===== src/rtl/nes_mem_pkg.sv =====
// -----------------------------------------------------------------------------
// nes_mem_pkg
// Shared definitions for the NES memory-side blocks:
//   - default CPU address of the sprite DMA trigger register
//   - default address of the sprite-RAM data port
//   - state encoding of the sprite DMA controller
//   - helper that tells whether a DMA state holds the CPU off the bus
// -----------------------------------------------------------------------------
package nes_mem_pkg;

  localparam logic [15:0] DMA_REG_ADDR_DEF  = 16'h4014;
  localparam logic [15:0] OAM_DATA_ADDR_DEF = 16'h2004;

  typedef enum logic [2:0] {
    IDLE  = 3'd0,
    DUMMY = 3'd1,
    ALIGN = 3'd2,
    READ  = 3'd3,
    WRITE = 3'd4
  } dma_state_e;

  // True for every state in which the DMA owns the memory bus.
  function automatic logic is_transfer_state(input dma_state_e st);
    logic res;
    case (st)
      DUMMY, ALIGN, READ, WRITE: res = 1'b1;
      default:                   res = 1'b0;
    endcase
    return res;
  endfunction

endpackage


===== src/rtl/oam_dma_ctrl.sv =====
// -----------------------------------------------------------------------------
// oam_dma_ctrl
// Sprite (OAM) DMA controller sitting between the CPU core and the memory
// controller. A CPU write to DMA_REG_ADDR latches a source page and copies the
// 256 bytes {page,00}..{page,FF} to the sprite-RAM data port OAM_DATA_ADDR as
// alternating READ/WRITE cycles while the core is stalled. Outside a transfer
// the core bus is passed straight through.
//
// Ports
//   clk, rst            : clock, synchronous active-high reset
//   core_addr/wdata     : core bus address / write data
//   core_write_en/read_en: core bus strobes
//   core_rdata          : read data returned to the core (always mem_rdata)
//   core_stall          : core holds its state while high
//   mem_addr/wdata      : bus towards the memory controller
//   mem_write_en/read_en: memory strobes
//   mem_rdata           : memory read data (one-cycle latency)
//   dma_busy            : transfer in progress
//   dma_done            : one-cycle pulse after the last WRITE
// -----------------------------------------------------------------------------
module oam_dma_ctrl
  import nes_mem_pkg::*;
#(
  parameter logic [15:0] DMA_REG_ADDR  = DMA_REG_ADDR_DEF,
  parameter logic [15:0] OAM_DATA_ADDR = OAM_DATA_ADDR_DEF
) (
  input  logic        clk,
  input  logic        rst,
  input  logic [15:0] core_addr,
  input  logic [7:0]  core_wdata,
  input  logic        core_write_en,
  input  logic        core_read_en,
  output logic [7:0]  core_rdata,
  output logic        core_stall,
  output logic [15:0] mem_addr,
  output logic [7:0]  mem_wdata,
  output logic        mem_write_en,
  output logic        mem_read_en,
  input  logic [7:0]  mem_rdata,
  output logic        dma_busy,
  output logic        dma_done
);

  dma_state_e  state_r;
  dma_state_e  state_s;
  logic [7:0]  page_r;
  logic [7:0]  idx_r;
  logic        parity_r;
  logic        busy_r;
  logic        done_r;
  logic        trigger_s;
  logic        last_s;

  assign trigger_s  = core_write_en && (core_addr == DMA_REG_ADDR);
  assign last_s     = (idx_r == 8'hFF);

  assign core_rdata = mem_rdata;
  assign core_stall = busy_r;
  assign dma_busy   = busy_r;
  assign dma_done   = done_r;

  // State register, byte counter, cycle parity and registered status flags.
  always_ff @(posedge clk) begin
    if (rst) begin
      state_r  <= IDLE;
      page_r   <= 8'h00;
      idx_r    <= 8'h00;
      parity_r <= 1'b0;
      busy_r   <= 1'b0;
      done_r   <= 1'b0;
    end else begin
      state_r  <= state_s;
      parity_r <= ~parity_r;
      // busy tracks the state being entered, so it is high exactly while
      // the controller sits in a transfer state.
      busy_r   <= is_transfer_state(state_s);
      done_r   <= (state_r == WRITE) && last_s;
      if ((state_r == IDLE) && trigger_s) begin
        page_r <= core_wdata;
        idx_r  <= 8'h00;
      end else if (state_r == WRITE) begin
        // Wraps to 0 on the final byte; the FSM leaves the loop instead.
        idx_r  <= idx_r + 8'd1;
      end
    end
  end

  // Next-state logic and memory bus mux (pass-through only in IDLE).
  always_comb begin
    state_s      = state_r;
    mem_addr     = 16'h0000;
    mem_wdata    = 8'h00;
    mem_write_en = 1'b0;
    mem_read_en  = 1'b0;
    case (state_r)
      IDLE: begin
        mem_addr     = core_addr;
        mem_wdata    = core_wdata;
        mem_write_en = core_write_en;
        mem_read_en  = core_read_en;
        if (trigger_s) begin
          state_s = DUMMY;
        end else begin
          state_s = IDLE;
        end
      end
      DUMMY: begin
        // An odd-parity DUMMY inserts ALIGN so every READ lands on the
        // same cycle parity.
        if (parity_r) begin
          state_s = ALIGN;
        end else begin
          state_s = READ;
        end
      end
      ALIGN: begin
        state_s = READ;
      end
      READ: begin
        mem_addr    = {page_r, idx_r};
        mem_read_en = 1'b1;
        state_s     = WRITE;
      end
      WRITE: begin
        // The byte fetched in READ arrives on mem_rdata during this cycle.
        mem_addr     = OAM_DATA_ADDR;
        mem_wdata    = mem_rdata;
        mem_write_en = 1'b1;
        if (last_s) begin
          state_s = IDLE;
        end else begin
          state_s = READ;
        end
      end
      default: begin
        state_s = IDLE;
      end
    endcase
  end

endmodule

===== config.mk =====
export PLATFORM = ihp-sg13g2
export DESIGN_NAME = oam_dma_ctrl
export DESIGN_NICKNAME = d
export VERILOG_FILES = /design/src/rtl/nes_mem_pkg.sv /design/src/rtl/oam_dma_ctrl.sv
export SDC_FILE = /design/constraint.sdc
export NUM_CORES = 1
export LEC_CHECK = 0
export BUFFER_PORTS_ARGS = -buffer_cell sg13g2_buf_4
export CORE_MARGIN = 25
export CORE_UTILIZATION = 52
export DETAILED_ROUTE_END_ITERATION = 7
export HOLD_SLACK_MARGIN = 0.05
export PLACE_DENSITY_LB_ADDON = 0.2
export SYNTH_ARGS = -nofsm -noshare
export SYNTH_HDL_FRONTEND = slang
export SYNTH_SLANG_ARGS = --single-unit
export TNS_END_PERCENT = 50

===== constraint.sdc =====
create_clock -name clk -period 1.8 [get_ports clk]
set_clock_uncertainty 0.1 [all_clocks]
set_input_delay 0.27 -clock clk [delete_from_list [all_inputs] [get_ports clk]]
set_output_delay 0.27 -clock clk [all_outputs]
set_load 0.02 [all_outputs]

Word level (Yosys, flattened, before mapping)

Index checks and enable logic that the tools add are counted.

Flip-flop bits (word level): 22
Input port bits: 36
Output and inout bits: 37
Word-level logic and storage cells: 33

$add $sub $neg: 1
Equality and inequality tests: 10
Multiplexer cells: 9
Bitwise logic cells: 1
Reduce and logical (&&, ||, !) cells: 6

Operators by type and width:

| operator               | count |
|---|---|
| $pmux W16 S3           | 1 |
| $eq A16 B15 Y1 const B | 1 |
| $pmux W8 S2            | 1 |
| $pmux W3 S5            | 1 |
| $eq A3 B2 Y1 const B   | 4 |
| $add A8 B1 Y8 const B  | 1 |
| $eq A8 B8 Y1 const B   | 1 |
| $eq A3 B1 Y1 const B   | 2 |
| $eq A3 B3 Y1 const B   | 2 |
| $pmux W1 S2            | 2 |
| $reduce_or A4 Y1       | 1 |
| $logic_and A1 B1 Y1    | 3 |
| $logic_not A3 Y1       | 1 |
| $mux W1                | 3 |
| $mux W2                | 1 |
| $reduce_or A2 Y1       | 1 |
| $not A1 Y1             | 1 |

Depth between registers and ports, before layout

Gate-level depths: netlist of the first run.

Depth in word-level cells: 7
Gate-level depth with buffers: 6

Least setup slack after synthesis of the first run

No wires, ideal clock.

Path kind: register -> output
Start point: register state_r[2]
End point: output port mem_addr[12]
Arrival time: 0.893 ns
Setup slack: 0.537 ns
Stages on the path, launching flop included: 6
Path buffers: 2
Cells stage by stage: dfrbpq_1 buf_1 nor2_1 buf_1 a22oi_1 inv_1

Word-level cells in the longest chain between the ends: 2

Ends and longest elaborated chain:

| what                                       | line               | source |
|---|---|---|
| start: declaration                         | oam_dma_ctrl.sv:44 | `dma_state_e state_r;` |
| start signal: assignment                   | oam_dma_ctrl.sv:72 | `state_r <= state_s;` |
| $eq A3 B3 Y1, or another cell as far along | oam_dma_ctrl.sv:95 | `case (state_r)` |
| $pmux W16 S3 *                             | oam_dma_ctrl.sv:95 |  |
| end: declaration                           | oam_dma_ctrl.sv:35 | `output logic [15:0] mem_addr,` |

Mark *: on every way between the ends. The rest lies on a longest branch, timed or not.

Worst setup path in the final report of the first run

Start point: register state_r[0]
End point: output port mem_write_en

Word-level cells in the longest chain between the ends: 2

Ends and longest elaborated chain:

| what                                             | line               | source |
|---|---|---|
| $eq A3 B3 Y1 or $logic_not A3 Y1 (tied branches) | oam_dma_ctrl.sv:95 |  |
| $pmux W1 S2 *                                    | oam_dma_ctrl.sv:95 |  |
| end: declaration                                 | oam_dma_ctrl.sv:37 | `output logic mem_write_en,` |

Marked as above.

==> impl_metrics.toml, run 1 <==
[detailed_routing]
vias = 1450
remaining_drc_errors = 0
avgRoutedWirePerCell_um = 24.8
routed_wl_mm = 6.83
detail_route.iter0.violations = 137
drt_first_pass_iters = 4
number_of_antenna_violating_nets_in_the_routed_design = 0
viasPerCell = 5.27

[clock_network]
clock_tree.root_cell = "buf_4"
max-clock-path-buffers = 2
cts_tree = "done"
cts_inserted_buffers = 5
clock_latency_ns = 0.19
worst_setup_hold_path_clk_slew_ns = 0.04
cts.htree.levels = 2
tritoncts_num_sinks = 22
ctsResizeCount = 0
cts-hold-fix-buffers = 0
post-cts-setup-buffers = 0

[synthesis]
netlist-cell-type-count = 26
post-synth-top-count-cell = "inv_1"
synth_seq_cells = 22
synth_largest_area_cell = "dfrbpq_1"
sequential_cell_area_fraction_in_the_yosys_report = 0.416
synthesis.instances = 182
synth-warning-count = 1
post_synth_main_area_contributors = "dfrbpq_1, a22oi_1, mux2_1"
netlist.area_leader.share = 0.416
syn-mean-instance-area_sq_um = 14.2
yosys_most_used_dff = "dfrbpq_1"
mappedNetlistArea_sq_mm = 0.00259
ys_top_cells_by_count = "inv_1, a22oi_1, dfrbpq_1, buf_1, nor2b_1"

[worst_setup_path]
critical_path.endpoint_type = "output port"
path_class = "flip-flop to output port"
crit_path_start_kind = "flip-flop"
timing.critical_path.arrival_ns = 1.31
critPathRequiredTime_ns = 1.43
worstPathMaxFanout = 7

[die]
chipHeight_um = 121
chipWidth_um = 121
tapCellCount = 0
core-area_sq_mm = 0.00477
area_of_the_die_sq_mm = 0.0145
fp-row-count = 18
pin_count = 73
initial_core_util = 0.544

[timing]
final-setup-viol-count = 0
timing.slew.headroom = 0.898
grt_setup_unrepaired = "false"
drv_fanout = 0
fin_tns_setup_ns = 0
report.final.slew_viol_count = 0
max_slew.worst_pin.slew_ns = 0.255
timing.final.hold_violations = 0
finalHoldWorstSlack_ns = 0.125
achievable-frequency_mhz = 594
finalWorstPathRequiredPeriod_ns = 1.68
finalCritPeriodShare = 0.936

[worst_hold_path]
worstHoldPathType = "input pin to flip-flop"

[run_status]
run_status = "finished, final reports clean"

[place]
dpl.hpwl_mm = 5.91
io_buffers = 72
place_congestion = 0.577
placed_cell_areas_sq_mm = 0.00372

[grt]
grt_max_degree = 9
globalRouteOverflowTotal = 0
antenna_found_initial = 0
global_route.usage.total = 0.0671
grt_first_pass_wirelength_mm = 10.5
vias_in_the_first_global_route = 1563

[finish]
layout.nets = 311
layout.cell_area.non_filler_sq_mm = 0.00380
synthToLayoutAreaGrowth_pct = 46.7
diodes = 0
fill_cells = 224
post_route_cells_drive_above_1_share = 0.291
final_core_utilization = 0.798

[flow_run]
drv.max_cap_violation_count = 0

[pwr]
power_density_mw_per_mm2 = 276
vdd_drop_max_uv = 5210
static-leakage-power_uw = 0.0854
power.total_uw = 1050
-- state kept, by name, summed over array words and instances, names as in the netlist --
signal / cells
state_r: 3
page_r: 8
parity_r: 1
dma_done: 1
core_stall: 1
idx_r: 8
-- per-layer routing --
metal | vias up | wire length (um) | global-route usage
Metal5 | - | 0 | 0
Metal4 | 0 | 88 | 0
Metal3 | 30 | 3250 | 0.111
Metal2 | 630 | 3490 | 0.163
Metal1 | 790 | - | -
-- where the power goes --
group,switching [uW],total (uW),internal [uW]
logic,79.5,172,92.7
registers,0.951,662,661
clock network,108,214,106
-- cell families (layout without fill, tap and decap cells) --
logic type	Yosys count	in the layout	synth area share
other	1	22	0.00280
multiplexers	8	8	0.0560
XOR/XNOR	8	8	0.0448
flip-flops	22	22	0.416
buffers and inverters	46	118	0.120
AO/OA/AOI/OAI	33	33	0.133
AND/OR/NAND/NOR	64	64	0.228
-- placed cells by master, fill, tap and decap left out --
cell type,instances
nand3_1,2
xor2_1,1
a21oi_1,6
nor3_2,1
nand4_1,3
nand2b_1,2
nor2_2,1
and3_1,1
buf_1,12
nor2b_1,16
and2_1,2
nor2_1,6
nor4_1,6
a21o_1,2
nand2_1,9
buf_4,77
inv_1,28
nor3_1,12
buf_2,1
a22oi_1,22
or2_1,1
mux2_1,8
tiehi,22
and4_1,2
o21ai_1,3
dfrbpq_1,22
xnor2_1,7
-- worst max-delay path: stages (launching register included) --
cell,delay [ns]
dfrbpq_1,0.23
nor3_2,0.24
buf_1,0.19
buf_1,0.20
a21o_1,0.16
buf_4,0.10
-- per-stage QoR --
stage,setup slack [ns],cells
6_report,0.115,275
4_1_cts,0.106,275
5_1_grt,0.00939,275
3_3_place_gp,0.342,268
2_1_floorplan,0.537,203
3_5_place_dp,0.326,268
-- final cells by class --
cell class | count | area, sq um | share of cell area
multi-input cells | 113 | 1200 | 0.316
inverters | 26 | 142 | 0.0372
clock buffers | 5 | 72.6 | 0.0191
tie cells | 22 | 160 | 0.0420
clock inverters | 2 | 10.9 | 0.00286
repair buffers | 85 | 1140 | 0.300
flip-flops and latches | 22 | 1080 | 0.283
-- final timing paths --
kind / slack [ns] / endpoint / depth (start not counted) / start
max: 0.12 / mem_write_en / 5 / state_r[0]$_SDFF_PP0_
min: 0.13 / idx_r[0]$_SDFFE_PP0P_ / 2 / rst
max reg2reg: 0.33 / page_r[2]$_SDFFE_PP0P_ / 5 / state_r[0]$_SDFF_PP0_
min reg2reg: 0.16 / parity_r$_SDFF_PP0_ / 1 / parity_r$_SDFF_PP0_
Power figures use the tool's default switching activity.
==> inputs of run 2 (changes only) <==
--- a/config.mk
+++ b/config.mk
@@ -5,9 +5,10 @@
 export SDC_FILE = /design/constraint.sdc
 export NUM_CORES = 1
 export LEC_CHECK = 0
+export ABC_AREA = 1
 export BUFFER_PORTS_ARGS = -buffer_cell sg13g2_buf_4
 export CORE_MARGIN = 25
-export CORE_UTILIZATION = 52
+export CORE_UTILIZATION = 53
 export DETAILED_ROUTE_END_ITERATION = 7
 export HOLD_SLACK_MARGIN = 0.05
 export PLACE_DENSITY_LB_ADDON = 0.2
==> run 2 against run 1 <==
Global-route usage is 0.064 points higher; area after synthesis is 2.0% higher; via count is 5.6% higher; count of clock-buffer cells in the layout stayed put; combinational power hardly changed; core utilization is 0.61 points higher; clock power hardly changed; power is 0.52% lower; register-to-register slack better by 0.12 ns; critical endpoint is now mem_addr[10]; largest power group unchanged.
==> impl_metrics.toml, run 2 <==
[run_status]
run_status = "finished, final reports clean"

[pwr]
seq_power_share = 0.635
static-leakage-power_uw = 0.0864
vdd_drop_max_uv = 2810
power_report.internal_total_uw = 857
p_clk_frac = 0.203
power_density_mw_per_mm2 = 272
sw_frac_of_total = 0.178
switching_power_uw = 186
power.combinational.fraction = 0.162

[grt]
vias_in_the_first_global_route = 1634
grt-busiest-layer = "Metal2"
grt_use_metal2 = 0.170
globalRouteOverflowTotal = 0
grt_first_pass_wirelength_mm = 10.6
global_route.usage.total = 0.0678
grt.metal4_usage = 0
gr-usage-metal3 = 0.108
grt_max_degree = 9
antenna_found_initial = 0

[flow_run]
drv.max_cap_violation_count = 0

[timing]
fin_tns_setup_ns = 0
final-setup-viol-count = 0
timing.slew.headroom = 0.905
max_slew.worst_pin.slew_ns = 0.238
finalWorstPathRequiredPeriod_ns = 1.62
grt_setup_unrepaired = "false"
drv_fanout = 0
achievable-frequency_mhz = 615
finalCritPeriodShare = 0.903
report.final.slew_viol_count = 0
finalHoldWorstSlack_ns = 0.131
timing.final.hold_violations = 0

[synthesis]
post-synth-top-count-cell = "nand2_1"
netlist-cell-type-count = 19
syn-mean-instance-area_sq_um = 12.1
mappedNetlistArea_sq_mm = 0.00264
synthesis.instances = 218
synth_largest_area_cell = "dfrbpq_1"
yosys_most_used_dff = "dfrbpq_1"
netlist.area_leader.share = 0.408
post_synth_main_area_contributors = "dfrbpq_1, nand2_1, o21ai_1"
ys_top_cells_by_count = "nand2_1, inv_1, o21ai_1, nor2_1, dfrbpq_1"
sequential_cell_area_fraction_in_the_yosys_report = 0.408
synth-warning-count = 1
synth_seq_cells = 22

[detailed_routing]
detail_route.iter0.violations = 116
drt-metal2-wl_mm = 3.73
remaining_drc_errors = 0
routed_wl_mm = 6.86
detailed_routed_wire_length_on_metal3_mm = 3.02
viasPerCell = 4.94
drt_first_pass_iters = 4
vias = 1531
number_of_antenna_violating_nets_in_the_routed_design = 0
avgRoutedWirePerCell_um = 22.1
detailroute.wirelength.metal4_um = 100

[worst_setup_path]
worstPathMaxFanout = 7
critical_path.endpoint_type = "output port"
timing.critical_path.arrival_ns = 1.25
timing.critical_path.slowest_stage_cell = "dfrbpq_1"
path_class = "flip-flop to output port"
timing.critical_path.cells = "nor2_2 -> nand2_2 -> inv_2 -> buf_1 -> nand2_1 -> o21ai_1 -> buf_4"
crit_buf_inv = 3
critPathRequiredTime_ns = 1.43
cpPeakStageDelay_ns = 0.23
crit_path_start_kind = "flip-flop"
critPathTopFamily = "buffers and inverters"

[die]
area_of_the_die_sq_mm = 0.0146
fp-row-count = 18
pin_count = 73
initial_core_util = 0.554
core-area_sq_mm = 0.00477
chipHeight_um = 121
tapCellCount = 0
chipWidth_um = 121

[clock_network]
tritoncts_num_sinks = 22
max-clock-path-buffers = 2
worst_setup_hold_path_clk_slew_ns = 0.04
cts_tree = "done"
clock_tree.root_cell = "buf_4"
clock_latency_ns = 0.19
post-cts-setup-buffers = 0
cts.htree.levels = 2
cts_inserted_buffers = 5

[finish]
layout.cell_area.non_filler_sq_mm = 0.00383
final_core_utilization = 0.804
sequential_cell_area_sq_mm = 0.00108
most_common_cell_after_layout_fill_and_taps_aside = "buf_4"
post_route_cells_drive_above_1_share = 0.306
fill_cells = 213
final_cell_mix = "buf_4, nand2_1, inv_1, o21ai_1, nor2_1"
synthToLayoutAreaGrowth_pct = 45.0
multi_input_area_sq_mm = 0.00122
layout.nets = 346
reg_top3 = "idx_r: 8 flops, page_r: 8 flops, state_r: 3 flops"
final-instance-count-excl-fill = 310
diodes = 0

[place]
io_buffers = 72
post-place-cells = 303
placed_cell_areas_sq_mm = 0.00375
dpl.hpwl_mm = 6.08
place_congestion = 0.566

[worst_hold_path]
worstHoldPathType = "input pin to flip-flop"
run 2: changes by cell type in the layout (fill, tap and decap cells not counted), sizes merged, moves of 5 or more:
cell / delta
o21ai: +24
nor2: +21
nand2: +50
nor4: -6
mux2: -8
inv: +8
xnor2: -6
buf: -5
nor2b: -12
a22oi: -22
run 2: cell families after synthesis:
family	Yosys count	share of synthesized area
buffers and inverters	50	0.128
other	1	0.00275
XOR/XNOR	1	0.00549
flip-flops	22	0.408
AND/OR/NAND/NOR	107	0.329
AO/OA/AOI/OAI	37	0.127
run 2: worst paths after layout:
path | start | end | slack [ns] | cells past startpoint
setup / recovery | state_r[1]$_SDFF_PP0_ | mem_addr[10] | 0.18 | 7
hold / removal | rst | page_r[2]$_SDFFE_PP0P_ | 0.13 | 2
setup reg to reg | state_r[1]$_SDFF_PP0_ | page_r[4]$_SDFFE_PP0P_ | 0.45 | 7
hold reg to reg | parity_r$_SDFF_PP0_ | parity_r$_SDFF_PP0_ | 0.17 | 1
run 2: power groups by stage:
stage	combinational [uW]	sequential [uW]	clock [uW]
6_report	169	662	211
3_5_place_dp	170	671	0
3_3_place_gp	168	671	0
2_1_floorplan	63.5	671	0
5_1_grt	182	661	246
4_1_cts	170	662	221
run 2: stage by stage:
step	setup slack [ns]	total power [uW]
2_1_floorplan	0.626	734
3_3_place_gp	0.347	839
3_5_place_dp	0.321	841
4_1_cts	0.101	1050
5_1_grt	0.0388	1090
6_report	0.175	1040
run 2: timing repair:
| item | 4_1_cts | 5_1_grt |
|---|---|---|
| resized for setup | 0 | 1 |
| hold buffers | 0 | 0 |
| endpoints found under the setup margin | 0 | 6 |
run 2: final cells by class:
cell class                      instances  area share
Timing Repair Buffer                   80       0.288
Clock buffer                            5      0.0189
Inverter                               34      0.0492
Sequential cell                        22       0.281
Tie cell                               22      0.0416
Multi-Input combinational cell        145       0.319
Clock inverter                          2     0.00284
run 2: routing by layer:
metal / share of wire / vias to the layer above
Metal1: - / 845
Metal4: 0.015 / 2
Metal3: 0.44 / 18
Metal5: 0.0015 / -
Metal2: 0.54 / 666
run 2: worst register-to-register path: cells and delay by family (launching register included):
kind	cells	stage delay, ns
and+or+nand+nor	5	0.58
DFF	1	0.23
buffers and inverters	1	0.23
AOI/OAI and AO/OA	1	0.08
==> inputs of run 3 (changes only) <==
--- a/config.mk
+++ b/config.mk
@@ -10,7 +10,9 @@
 export CORE_MARGIN = 25
 export CORE_UTILIZATION = 53
 export DETAILED_ROUTE_END_ITERATION = 7
+export GPL_TIMING_DRIVEN = 0
 export HOLD_SLACK_MARGIN = 0.05
+export MAX_ROUTING_LAYER = Metal4
 export PLACE_DENSITY_LB_ADDON = 0.2
 export SYNTH_ARGS = -nofsm -noshare
 export SYNTH_HDL_FRONTEND = slang
==> constraint.sdc (replaced) <==
create_clock -name clk -period 1.8 [get_ports clk]
set_clock_uncertainty 0.1 [all_clocks]
set_input_delay 0.36 -clock clk [delete_from_list [all_inputs] [get_ports clk]]
set_output_delay 0.36 -clock clk [all_outputs]
set_load 0.02 [all_outputs]
==> run 3 against run 2 <==
Worst hold slack improved by 0.031 ns; critical endpoint is now mem_addr[0]; sequential share of layout area fell by 1.2 points; first-iteration DRC count fell by 31%; die area did not move; critical path depth rose by 1; setup slack got worse by 0.078 ns; critical path type unchanged; sequential power barely moved; via count rose by 5.8%.
==> impl_metrics.toml, run 3 (synthesis gave the netlist of run 2 again) <==
[run_status]
run_status = "finished, final reports clean"

[worst_hold_path]
worstHoldPathType = "flip-flop to flip-flop"

[clock_network]
clock_latency_ns = 0.20
worst_setup_hold_path_clk_slew_ns = 0.04
cts-hold-fix-buffers = 0
cts_tree = "done"
tritoncts_num_sinks = 22
clock_tree.root_cell = "buf_4"
max-clock-path-buffers = 2
cts_inserted_buffers = 5
cts.htree.levels = 2

[grt]
grt_max_degree = 9
grt-busiest-layer = "Metal2"
grt.metal4_usage = 0
global_route.usage.total = 0.0997
globalRouteOverflowTotal = 0
grt_use_metal2 = 0.188
grt_first_pass_wirelength_mm = 11.2
gr-usage-metal3 = 0.109
vias_in_the_first_global_route = 1663
antenna_found_initial = 0

[place]
dpl.hpwl_mm = 6.31
dp_worst_setup_slack_ns = 0.177
io_buffers = 72
place_congestion = 0.718

[timing]
timing.slew.headroom = 0.899
achievable-frequency_mhz = 587
timing.final.hold_violations = 0
drv_fanout = 0
finalWorstPathRequiredPeriod_ns = 1.70
max_slew.worst_pin.slew_ns = 0.253
layout_setup_ws_ns = 0.0969
finalCritPeriodShare = 0.946
final-setup-viol-count = 0
report.final.slew_viol_count = 0

[worst_setup_path]
timing.critical_path.slowest_stage_cell = "dfrbpq_1"
crit_buf_inv = 4
path_class = "flip-flop to output port"
crit_path_start_kind = "flip-flop"
critPathTopFamily = "buffers and inverters"
cpPeakStageDelay_ns = 0.23
worst_path_most_repeated_cell = "buf_4"
critical_path.endpoint_type = "output port"
worstPathMaxFanout = 8
timing.critical_path.arrival_ns = 1.24
timing.critical_path.cells = "nor2_2 -> nand2_2 -> inv_1 -> buf_2 -> buf_4 -> nand2_1 -> o21ai_1 -> buf_4"
critPathRequiredTime_ns = 1.34

[detailed_routing]
drt_first_pass_iters = 4
number_of_antenna_violating_nets_in_the_routed_design = 0
avgRoutedWirePerCell_um = 22.1
vias = 1620
remaining_drc_errors = 0
viasPerCell = 4.94
detail_route.iter0.violations = 80
routed_wl_mm = 7.25

[pwr]
power.total_uw = 1060
static-leakage-power_uw = 0.0768
vdd_drop_max_uv = 3550
power_density_mw_per_mm2 = 263

[finish]
final_cell_mix = "buf_4, nand2_1, inv_1, o21ai_1, nor2_1"
synthToLayoutAreaGrowth_pct = 51.6
reg_top3 = "idx_r: 8 flops, page_r: 8 flops, state_r: 3 flops"
final_core_utilization = 0.841
diodes = 0
layout.nets = 364
most_common_cell_after_layout_fill_and_taps_aside = "buf_4"
post_route_cells_drive_above_1_share = 0.311

[die]
tapCellCount = 0
chipHeight_um = 121
pin_count = 73
area_of_the_die_sq_mm = 0.0146
fp-row-count = 18
initial_core_util = 0.554
core-area_sq_mm = 0.00477
chipWidth_um = 121

[flow_run]
drv.max_cap_violation_count = 0
-- run 3: cell count changes in the layout (fill, tap and decap cells not counted) --
| cell | delta |
|---|---|
| buf_1 | +10 |
| buf_4 | +3 |
| inv_1 | +1 |
| buf_8 | +1 |
| buf_2 | +4 |
| inv_2 | -1 |
-- run 3: what timing repair did --
| item | in CTS | in global routing |
|---|---|---|
| setup buffers | 1 | 2 |
| setup endpoints to repair | 7 | 17 |
| gates resized for setup | 1 | 3 |
| pin swaps | 0 | 1 |
-- run 3: routing by layer --
metal	part of all wire	routed length (um)
Metal5	0	0
Metal4	0.016	115
Metal3	0.42	3060
Metal2	0.56	4080
-- run 3: metrics by stage --
step	setup TNS [ns]	area (sq um)	hold WS, ns	cells
floorplan	0	2800	0.133	239
global placement	0	3840	0.150	311
detailed placement	0	3890	0.149	318
CTS	0	3980	0.163	326
global route	-0.00304	4010	0.185	328
finish	0	4010	0.162	328
-- run 3: cell type report --
class / instances / area (sq um)
buffer: 16 / 151
clock buffer: 5 / 72.6
sequential: 22 / 1080
inverter: 34 / 187
tie: 22 / 160
multi-input combinational: 145 / 1220
clock inverter: 2 / 10.9
timing repair buffer: 82 / 1130
fill: 209 / 760
-- run 3: report_power, final --
part           internal [uW]  total (uW)  switching (uW)
clock                    106         221             115
combinational           93.3         173            79.7
sequential               661         662           0.836
total                    860        1060             196
-- run 3: final timing paths --
kind	to	from	slack, ns	depth (start not counted)
min reg2reg	parity_r$_SDFF_PP0_	parity_r$_SDFF_PP0_	0.16	1
max	mem_addr[0]	state_r[1]$_SDFF_PP0_	0.1	8
max reg2reg	core_stall$_SDFF_PP0_	state_r[1]$_SDFF_PP0_	0.41	8
min	parity_r$_SDFF_PP0_	parity_r$_SDFF_PP0_	0.16	1
